**config.mk**
```make
export PLATFORM = asap7
export DESIGN_NAME = muldiv_hilo_unit
export DESIGN_NICKNAME = d
export VERILOG_FILES = /design/src/rtl/muldiv_hilo_unit.sv
export SDC_FILE = /design/constraint.sdc
export NUM_CORES = 1
export LEC_CHECK = 0
export ABC_AREA = 1
export BUFFER_PORTS_ARGS = -buffer_cell BUFx3_ASAP7_75t_R
export CAP_MARGIN = 30
export CORE_ASPECT_RATIO = 0.75
export CORE_MARGIN = 1.2
export CORE_UTILIZATION = 65
export CORNER = TC
export CTS_CLUSTER_DIAMETER = 8
export DETAILED_ROUTE_END_ITERATION = 10
export PLACE_DENSITY = 0.84
export SLEW_MARGIN = 20
export SYNTH_ARGS = -nofsm -noshare
export SYNTH_HDL_FRONTEND = slang
export SYNTH_SLANG_ARGS = --single-unit
```
**constraint.sdc**
```tcl
# times in ps, capacitances in fF
create_clock -name clk -period 616 [get_ports clk]
set_input_delay 154 -clock clk [delete_from_list [all_inputs] [get_ports clk]]
set_output_delay 154 -clock clk [all_outputs]
set_load 2 [all_outputs]
```
**src/rtl/muldiv_hilo_unit.sv**
```systemverilog
// Iterative radix-2 multiply/divide unit with architectural HI/LO registers.
// Multi-cycle ops run IDLE -> RUN (WIDTH cycles) -> FIX -> DONE behind a busy/done handshake.
module muldiv_hilo_unit #(
  parameter int WIDTH = 32,
  parameter int CNT_W = 6
) (
  input  logic             clk,
  input  logic             rst,
  input  logic             start,
  input  logic [3:0]       op,
  input  logic [WIDTH-1:0] dataA,
  input  logic [WIDTH-1:0] dataB,
  output logic             busy,
  output logic             done,
  output logic [WIDTH-1:0] hi,
  output logic [WIDTH-1:0] lo,
  output logic [WIDTH-1:0] result
);

  typedef enum logic [1:0] {IDLE, RUN, FIX, DONE} state_t;

  localparam logic [3:0] OP_MFLO  = 4'b1000;
  localparam logic [3:0] OP_MFHI  = 4'b1001;
  localparam logic [3:0] OP_MULTU = 4'b1010;
  localparam logic [3:0] OP_MADDU = 4'b1011;
  localparam logic [3:0] OP_MULT  = 4'b1100;
  localparam logic [3:0] OP_DIV   = 4'b1101;
  localparam logic [3:0] OP_DIVU  = 4'b1110;
  localparam logic [3:0] OP_MTHI  = 4'b0100;
  localparam logic [3:0] OP_MTLO  = 4'b0101;

  localparam logic [CNT_W-1:0] LAST = CNT_W'(WIDTH - 1);

  state_t               state, state_next;
  logic [CNT_W-1:0]     cnt;
  logic [2*WIDTH-1:0]   acc;
  logic [WIDTH-1:0]     opnd;
  logic [3:0]           op_r;
  logic                 sign_a, sign_b, b_zero;

  logic                 multi_op, signed_op, div_op, r_div;
  logic [WIDTH-1:0]     mag_a, mag_b;
  logic [2*WIDTH-1:0]   acc_step, fix_val;
  logic [WIDTH:0]       mul_sum, div_shift, div_diff;
  logic [WIDTH-1:0]     quo, rem;

  always_comb begin
    multi_op  = (op == OP_MULTU) || (op == OP_MADDU) || (op == OP_MULT) ||
                (op == OP_DIV)   || (op == OP_DIVU);
    signed_op = (op == OP_MULT) || (op == OP_DIV);
    div_op    = (op == OP_DIV) || (op == OP_DIVU);
    mag_a     = (signed_op && dataA[WIDTH-1]) ? -dataA : dataA;
    mag_b     = (signed_op && dataB[WIDTH-1]) ? -dataB : dataB;
  end

  // Upper accumulator half is the remainder for divides and the partial product for multiplies.
  always_comb begin
    r_div     = (op_r == OP_DIV) || (op_r == OP_DIVU);
    mul_sum   = {1'b0, acc[2*WIDTH-1:WIDTH]} + (acc[0] ? {1'b0, opnd} : {(WIDTH+1){1'b0}});
    div_shift = {acc[2*WIDTH-1:WIDTH], acc[WIDTH-1]};
    div_diff  = div_shift - {1'b0, opnd};
    if (r_div) begin
      acc_step = {(div_diff[WIDTH] ? div_shift[WIDTH-1:0] : div_diff[WIDTH-1:0]),
                  acc[WIDTH-2:0], ~div_diff[WIDTH]};
    end else begin
      acc_step = {mul_sum, acc[WIDTH-1:1]};
    end
  end

  always_comb begin
    quo     = (sign_a ^ sign_b) ? -acc[WIDTH-1:0] : acc[WIDTH-1:0];
    rem     = sign_a ? -acc[2*WIDTH-1:WIDTH] : acc[2*WIDTH-1:WIDTH];
    fix_val = acc;
    if (r_div) begin
      fix_val = {rem, (b_zero ? {WIDTH{1'b1}} : quo)};
    end else if (op_r == OP_MADDU) begin
      fix_val = {hi, lo} + acc;
    end else if (op_r == OP_MULT && (sign_a ^ sign_b)) begin
      fix_val = -acc;
    end
  end

  always_ff @(posedge clk) begin
    if (rst) state <= IDLE;
    else     state <= state_next;
  end

  always_comb begin
    state_next = state;
    case (state)
      IDLE:    if (start && multi_op) state_next = RUN;
      RUN:     if (cnt == LAST) state_next = FIX;
      FIX:     state_next = DONE;
      DONE:    state_next = IDLE;
      default: state_next = IDLE;
    endcase
  end

  always_comb begin
    busy = (state == RUN) || (state == FIX);
    done = (state == DONE);
  end

  always_ff @(posedge clk) begin
    if (rst) begin
      hi     <= '0;
      lo     <= '0;
      cnt    <= '0;
      acc    <= '0;
      opnd   <= '0;
      op_r   <= '0;
      sign_a <= 1'b0;
      sign_b <= 1'b0;
      b_zero <= 1'b0;
    end else begin
      case (state)
        IDLE: if (start) begin
          if (op == OP_MTHI) hi <= dataA;
          if (op == OP_MTLO) lo <= dataA;
          if (multi_op) begin
            op_r   <= op;
            cnt    <= '0;
            sign_a <= signed_op && dataA[WIDTH-1];
            sign_b <= signed_op && dataB[WIDTH-1];
            b_zero <= (dataB == '0);
            opnd   <= div_op ? mag_b : mag_a;
            acc    <= {{WIDTH{1'b0}}, (div_op ? mag_a : mag_b)};
          end
        end
        RUN: begin
          cnt <= cnt + 1'b1;
          acc <= acc_step;
        end
        FIX: {hi, lo} <= fix_val;
        default: ;
      endcase
    end
  end

  always_comb begin
    case (op)
      OP_MFHI: result = hi;
      OP_MFLO: result = lo;
      default: result = '0;
    endcase
  end

endmodule

```
Word-level counts from Yosys, hierarchy flattened
Index checks and enable logic that the tools add are counted.
W data, S select, Z words.

word-level totals
  bits in registers = 175
  latch bits = 0
  bits in writable memories = 0
  ROM bits = 0
  input bits = 71
  output and inout port bits = 98
  logic and storage cells = 94
  memories = 0

cells by class
  add/sub/neg operators = 9
  multipliers = 0
  divide/modulo/power cells = 0
  $lt $le $gt $ge = 0
  equal/unequal tests = 23
  shift operators = 0
  multiplexer cells = 29
  bitwise operators = 2
  reduce and logical (&&, ||, !) cells = 21

operator list
  operator               count
  $mux W32               13
  $mux W64               6
  $pmux W32 S2           3
  $neg A32 Y32           4
  $pmux W64 S2           1
  $add A64 B64 Y64       1
  $neg A64 Y64           1
  $eq A4 B4 Y1 const B   11
  $add A32 B32 Y33       1
  $sub A33 B32 Y33       1
  $logic_not A32 Y1      1
  $mux W6                2
  $ne A2 B2 Y1 const B   6
  $pmux W6 S2            1
  $reduce_and A3 Y1      4
  $eq A4 B3 Y1 const B   2
  $logic_or A1 B1 Y1     8
  $pmux W2 S4            1
  $add A6 B1 Y6 const B  1
  $eq A6 B5 Y1 const B   1
  $eq A2 B2 Y1 const B   2
  $logic_and A1 B1 Y1    4
  $mux W2                2
  $reduce_bool A2 Y1     2
  5 further kinds        5

Logic depth before layout (Yosys ltp)
Gate-level depths: netlist of the first run.

  word-level depth = 8
  gate-level depth with buffers = 16
  depth with buffers taken out = 16

Worst setup path after synthesis of the first run
Ideal clock, no wire load.

  path kind = input to register
  start point = input port dataB[1]
  end point = register opnd[30]
  setup time = 21.5 ps
  arrival time = 431.1 ps
  data required time = 594.5 ps
  path slack = 163.4 ps
  cell stages on the path = 13
  buffers on the path = 0
  cell sequence = NOR2x1 AND2x2 NAND3x1 NOR2x1 AND2x2 NAND3x1 NOR2x1 NAND2x1 NAND2x1 XOR2x2 AOI21x1 NAND2x1 AOI21x1

on the way
  cells in the longest elaborated chain, start to end = 3

ends and longest elaborated chain
  item                    line  source
  start: declaration      12    input logic [WIDTH-1:0] dataB,
  $neg A32 Y32            53    mag_b = (signed_op && dataB[WIDTH-1]) ? -dataB : dataB;
  $mux W32                53
  $mux W32                126   opnd <= div_op ? mag_b : mag_a;
  end signal: assignment  126
  end: declaration        37    logic [WIDTH-1:0] opnd;

Every way passes these cells.
A chain may end at the register's enable or synchronous reset.

Worst setup path in the final report of the first run
  start point = register state[0]
  end point = output port busy

on the way
  cells in the longest elaborated chain, start to end = 2
  elaborated cells between the ends (all ways) = 3
  classes of those cells = 2 x eq/ne; 1 x reduce/logical

ends and longest elaborated chain
  item                                                 line  source
  start: declaration                                   34    state_t state, state_next;
  start signal: assignment                             85    else state <= state_next;
  $eq A2 B1 Y1 / $eq A2 B2 Y1 (equally long branches)  100   busy = (state == RUN) || (state == FIX);
  $logic_or A1 B1 Y1 (*)                               100
  end: declaration                                     13    output logic busy,

Every way passes the cells marked *; elsewhere a longest branch is shown, timed or not.

==> results of run 1 <==
==> worst paths after layout <==
path                         startpoint              endpoint  depth (start not counted)
setup / recovery  state[0]$_SDFFE_PP0P_                  busy                          5
hold / removal     op_r[3]$_SDFFE_PP0P_  op_r[3]$_SDFFE_PP0P_                          2
setup reg to reg    sign_b$_SDFFE_PP0P_   hi[27]$_SDFFE_PP0P_                         11
hold reg to reg    op_r[3]$_SDFFE_PP0P_  op_r[3]$_SDFFE_PP0P_                          2
==> flip-flops by register name, indices dropped and copies added, names as in the netlist <==
name	cells
acc	64
b_zero	1
cnt	6
hi	32
lo	32
op_r	4
opnd	32
sign_a	1
sign_b	1
state	2
==> logic make-up (layout without fill, tap and decap cells) <==
| group | Yosys count | in the layout | synth area share (%) |
|---|---|---|---|
| XOR/XNOR | 291 | 291 | 9.907 |
| AO/OA/AOI/OAI | 1647 | 1647 | 38.61 |
| adder cells (fa/ha/maj) | 11 | 11 | 0.3527 |
| AND/OR/NAND/NOR | 1534 | 1534 | 29.89 |
| flip-flops | 175 | 175 | 10.83 |
| buffers and inverters | 859 | 843 | 10.40 |
==> layer usage <==
| layer | vias to the layer above | track usage [%] |
|---|---|---|
| M7 | - | 0.04507 |
| M6 | 3 | 0.2305 |
| M5 | 41 | 4.386 |
| M4 | 462 | 13.06 |
| M3 | 4533 | 35.34 |
| M2 | 21590 | 45.31 |
| M1 | 14800 | - |
==> worst max-delay path: stages, from the launching register on <==
cell      delay, ps
DFFHQNx1         95
INVx1            60
NOR2x1           53
INVx1            25
NAND2x1          27
BUFx3            25
==> cells in the mapped netlist (18+ instances only) <==
cell / number / area share [%]
BUFx2: 216 / 3.3
XOR2x2: 200 / 6.8
NOR3x1: 31 / 1.1
NAND3x1: 35 / 1.2
NAND2x1: 528 / 9.8
BUFx3: 32 / 0.59
XNOR2x2: 90 / 3.1
AND2x2: 179 / 3.3
DFFHQNx1: 175 / 11
AND3x1: 91 / 1.7
INVx1: 561 / 5.2
OAI21x1: 427 / 11
NOR2x1: 495 / 9.2
AOI21x1: 557 / 14
OR2x2: 22 / 0.41
AND4x1: 18 / 0.39
OA21x2: 211 / 4.6
AO21x1: 333 / 6.2
AO32x1: 32 / 0.79
OA211x2: 27 / 0.67
OR3x1: 109 / 2.0
==> layout make-up <==
type | instances | share of cell area (%)
Tap cell | 213 | 1.281
Timing Repair Buffer | 237 | 4.679
Sequential cell | 175 | 10.52
Inverter | 574 | 5.232
Multi-Input combinational cell | 3483 | 76.56
Clock inverter | 14 | 0.5894
Clock buffer | 18 | 1.137
==> per-stage QoR <==
stage / hold slack, ps / cells / util (%)
2_1_floorplan: 68.14 / 4517 / -
3_3_place_gp: 74.83 / 4679 / 66.80
3_5_place_dp: 75.59 / 4679 / 66.80
4_1_cts: 75.93 / 4711 / 67.98
5_1_grt: 78.22 / 4714 / 68.16
6_report: 75.85 / 4714 / 68.16
==> power groups by stage <==
stage | combinational [mW] | clock (mW) | sequential [mW]
floorplan | 0.734 | 0 | 0.402
global placement | 0.768 | 0 | 0.455
detailed placement | 0.775 | 0 | 0.455
CTS | 0.777 | 0.389 | 0.445
global route | 0.815 | 0.402 | 0.448
finish | 0.797 | 0.394 | 0.449
==> impl_metrics.csv, run 1 <==
group,metric,value,unit
clocking,hold_buffers,0,
worst_setup_path,path_class,"reg -> out",
detailed_routing,highest_layer,"M7",
yosys,synth_cells,4517,
clocking,cts_tree,"built",
placement,placed_area,475.2,µm²
global_routing,grt_max_degree,103,
detailed_routing,postRouteAntennaNets,0,
detailed_routing,vias_per_cell,8.787,
timing,layout_setup_ws,87.91,ps
final_layout,multiInputGateArea,371.2,µm²
detailed_routing,wl_m2,4561,µm
timing,finalSetupViolations,0,
timing,clock.fmax,1.894,GHz
placement,port_buffers,168,
floorplanning,io_pins,169,
detailed_routing,wire_per_inst,3.137,µm
pwr,powerDensity,3382,mW/mm²
timing,slew_headroom,19.45,%
global_routing,grtUsageTotal,19.94,%
floorplanning,core_area,711.4,µm²
clocking,clkSinkCount,175,
timing,finalSetupTns,0,ps
pwr,p_sw_share,44.56,%
clocking,cts_resized,0,
detailed_routing,dr_total_vias,41420,
worst_setup_path,crit_path_end_kind,"output pin",
floorplanning,die_h,25.72,µm
detailed_routing,drtIter0Drc,833,
floorplanning,die_width,33.49,µm
detailed_routing,routed_wl,14790,µm
timing,drv_slew,0,
yosys,syn-num-nets,4591,
global_routing,grt-ovfl-total,0,
pwr,p_leak,492.2,nW
final_layout,area_growth,2.893,%
clocking,cts_buffers,17,
placement,dp_slack,90.45,ps
final_layout,num_antenna_cells,0,
worst_setup_path,ff2ff_setup_slack,99,ps
timing,hold_violations,0,
detailed_routing,drc,0,
clocking,cts_max_level,4,
timing,skew,8.056,ps
worst_setup_path,worstPathRequired,462,ps
yosys,yosys_warnings,1,
detailed_routing,m4WireLength,3381,µm
placement,place.gp.congestion,0.6865,
final_layout,layout-drive-gt1-share,23.35,%
floorplanning,design.die.area,861.3,µm²
timing,worst_pin_slew,257.8,ps
flow_run,cap_violations,0,
yosys,yosysSeqAreaShare,10.83,%
detailed_routing,wl_m3,6287,µm
clocking,postCtsSetupBuffers,0,
pwr,power.switching,0.7307,mW
final_layout,fillers,3922,
clocking,clockBufferDepth,2,
global_routing,first_global_vias,35410,
pwr,p_int,0.9087,mW
worst_setup_path,cp_max_fo,10,
final_layout,ff_latch_area,51.03,µm²
final_layout,finalInstanceArea,484.9,µm²
timing,finalCriticalPeriod,528.1,ps
timing,fin_crit_sh,85.73,%
timing,grt_setup_unrepaired,"false",
clocking,clock-root-buffer,"BUFx8",
yosys,synthDistinctLibCells,46,
worst_setup_path,critPathLaunchType,"register",
worst_setup_path,worstPathArrival,374,ps
yosys,ys.flop_type,"DFFHQNx1",
hold_path,min_path_type,"reg -> reg",
yosys,synthArstFlopShare,0,%
pwr,pwr-share-clk,24.0,%
detailed_routing,dr.pass1.iters,4,
pwr,peakVddDrop,2.010,mV
pwr,p_comb_share,48.6,%
yosys,avgSynthCellArea,0.1043,µm²
yosys,ys_ff_latch,175,
clocking,cts.clk_slew.worst_paths,16,ps
outcome,status,"complete, no violations",
yosys,synthesis.area,471.2,µm²
pwr,pwr-share-seq,27.4,%
floorplanning,num_rows,85,
global_routing,grt_pass1_wl,21110,µm
floorplanning,start_util,66.24,%
clocking,clk_latency,86,ps
final_layout,final_cell_mix,"INVx1 (557), AOI21x1 (557), NAND2x1 (528)",
pwr,p_total,1.640,mW
placement,hpwl,12190,µm
final_layout,fin_nets,4562,
Note: power is estimated with default switching activity, not from simulation.
==> inputs of run 2 (changes only) <==
- PLACE_DENSITY: 0.84 -> not set
- PLACE_DENSITY_LB_ADDON: not set -> 0.08
==> run 2 against run 1 <==
Setup slack worse by 9.4 ps. Largest power group unchanged. Combinational power hardly changed. Core utilization is 0.19 points higher. Critical path depth stayed put. Routed wire length is 4.3% higher. First-iteration DRC count is 3.8% lower. Via count hardly changed. Sequential cell count stayed put. Count of clock-buffer cells in the layout is 1 lower. Register-to-register slack worse by 7 ps. Clock power is 2% higher.
==> impl_metrics.csv, run 2 (synthesis results as in run 1) <==
group,metric,value,unit
clocking,cts_max_level,4,
clocking,clock-root-buffer,"BUFx8",
placement,port_buffers,168,
pwr,powerDensity,3392,mW/mm²
global_routing,grt_pass1_wl,21700,µm
clocking,clkSinkCount,175,
clocking,clk_latency,91,ps
final_layout,fin_util,68.35,%
worst_setup_path,r2r-end,"hi[18]$_SDFFE_PP0P_",
worst_setup_path,worstPathArrival,383,ps
final_layout,finalInstanceArea,486.2,µm²
placement,placed_area,475.7,µm²
timing,drv_slew,0,
timing,whs,74.54,ps
outcome,status,"complete, no violations",
final_layout,area_growth,3.187,%
worst_setup_path,r2r_start,"sign_b$_SDFFE_PP0P_",
detailed_routing,dr.pass1.iters,6,
timing,clock.fmax,1.861,GHz
pwr,pwr-share-seq,27.2,%
clocking,cts_buffers,17,
worst_setup_path,critPathLaunchType,"register",
floorplanning,core_area,711.4,µm²
worst_setup_path,ff2ff_setup_slack,93,ps
pwr,pwr-share-clk,24.3,%
detailed_routing,routed_wl,15420,µm
global_routing,first_global_vias,34580,
timing,hold_violations,0,
detailed_routing,wire_per_inst,3.270,µm
placement,place.gp.congestion,0.6865,
clocking,postCtsSetupBuffers,0,
floorplanning,num_rows,85,
timing,finalCriticalPeriod,537.5,ps
floorplanning,design.die.area,861.3,µm²
final_layout,num_antenna_cells,0,
clocking,hold_buffers,0,
placement,hpwl,12860,µm
floorplanning,start_util,66.24,%
detailed_routing,postRouteAntennaNets,0,
worst_setup_path,startpoint,"state[0]$_SDFFE_PP0P_",
timing,skew,14.23,ps
final_layout,largest-register,"acc",
final_layout,layout-drive-gt1-share,23.40,%
worst_setup_path,worstSetupEndpoint,"busy",
final_layout,stdcell_count,4717,
placement,placedCellCount,4681,
pwr,p_comb_share,48.5,%
clocking,cts.clk_slew.worst_paths,22,ps
clocking,clockBufferDepth,2,
worst_setup_path,cp_max_fo,10,
detailed_routing,dr_total_vias,41420,
timing,slew_headroom,13.52,%
worst_setup_path,crit_path_end_kind,"output pin",
clocking,cts_resized,0,
worst_setup_path,worstPathRequired,462,ps
worst_setup_path,path_class,"reg -> out",
floorplanning,io_pins,169,
worst_setup_path,reg2reg_depth,11,
final_layout,final_cell_mix,"INVx1 (557), AOI21x1 (557), NAND2x1 (528)",
pwr,p_leak,493.1,nW
global_routing,grt-ovfl-total,0,
hold_path,min_path_type,"reg -> reg",
detailed_routing,drtIter0Drc,801,
floorplanning,die_width,33.49,µm
timing,finalSetupTns,0,ps
timing,fin_crit_sh,87.25,%
pwr,power.switching,0.7437,mW
timing,grt_setup_unrepaired,"false",
final_layout,largest_register_ffs,64,
detailed_routing,drc,0,
global_routing,grtUsageTotal,20.81,%
flow_run,cap_violations,0,
detailed_routing,vias_per_cell,8.780,
global_routing,grt_max_degree,81,
timing,worst_pin_slew,276.7,ps
final_layout,fin_nets,4565,
clocking,cts_tree,"built",
pwr,p_sw_share,45.09,%
pwr,peakVddDrop,3.389,mV
pwr,p_int,0.9050,mW
floorplanning,die_h,25.72,µm
timing,finalSetupViolations,0,
run 2: cell count changes in the layout (fill, tap and decap cells not counted), moves of 2 or more:
| cell | before | now |
|---|---|---|
| BUFx6f | 13 | 17 |
| INVx8 | 5 | 1 |
| INVx5 | 4 | 0 |
| INVx6 | 0 | 3 |
| BUFx3 | 219 | 217 |
run 2: critical path: stages, from the launching register on:
cell	delay, ps
DFFHQNx1	95
INVx1	58
NOR2x1	59
INVx1	30
NAND2x1	25
BUFx3	24
run 2: through the flow:
stage          total power, mW  setup WS [ps]
5_1_grt                  1.676          69.73
3_3_place_gp             1.233          88.20
4_1_cts                  1.625          84.20
6_report                 1.649          78.54
2_1_floorplan            1.136          163.4
3_5_place_dp             1.238          84.79
run 2: worst min path at each step:
stage                    startpoint                    to  slack, ps  cells past startpoint
2_1_floorplan   sign_b$_SDFFE_PP0P_   sign_b$_SDFFE_PP0P_         68                      2
3_3_place_gp   op_r[3]$_SDFFE_PP0P_  op_r[3]$_SDFFE_PP0P_         75                      2
3_5_place_dp   op_r[3]$_SDFFE_PP0P_  op_r[3]$_SDFFE_PP0P_         76                      2
4_1_cts        op_r[3]$_SDFFE_PP0P_  op_r[3]$_SDFFE_PP0P_         76                      2
5_1_grt        op_r[3]$_SDFFE_PP0P_  op_r[3]$_SDFFE_PP0P_         78                      2
6_report       op_r[3]$_SDFFE_PP0P_  op_r[3]$_SDFFE_PP0P_         75                      2
run 2: power by group through the flow:
| stage | Clock [mW] | Sequential, mW | Combinational (mW) |
|---|---|---|---|
| floorplan | 0 | 0.402 | 0.734 |
| global placement | 0 | 0.455 | 0.778 |
| detailed placement | 0 | 0.456 | 0.782 |
| CTS | 0.396 | 0.445 | 0.784 |
| global route | 0.408 | 0.448 | 0.820 |
| finish | 0.400 | 0.449 | 0.800 |
run 2: layer usage:
metal	track usage, %	wire length [µm]	up-vias
M5	2.457	258	18
M1	-	-	14800
M7	0	0	-
M6	0	9	2
M3	36.93	6567	4187
M4	13.49	3399	336
M2	49.45	5189	22070
run 2: layout make-up:
cell class | count | area [µm²]
Sequential cell | 175 | 51.03
Multi-Input combinational cell | 3483 | 371.2
Clock inverter | 15 | 4.068
Timing Repair Buffer | 240 | 23.07
Inverter | 574 | 25.37
Tap cell | 213 | 6.211
Clock buffer | 17 | 5.307
Fill cell | 4360 | 225.1
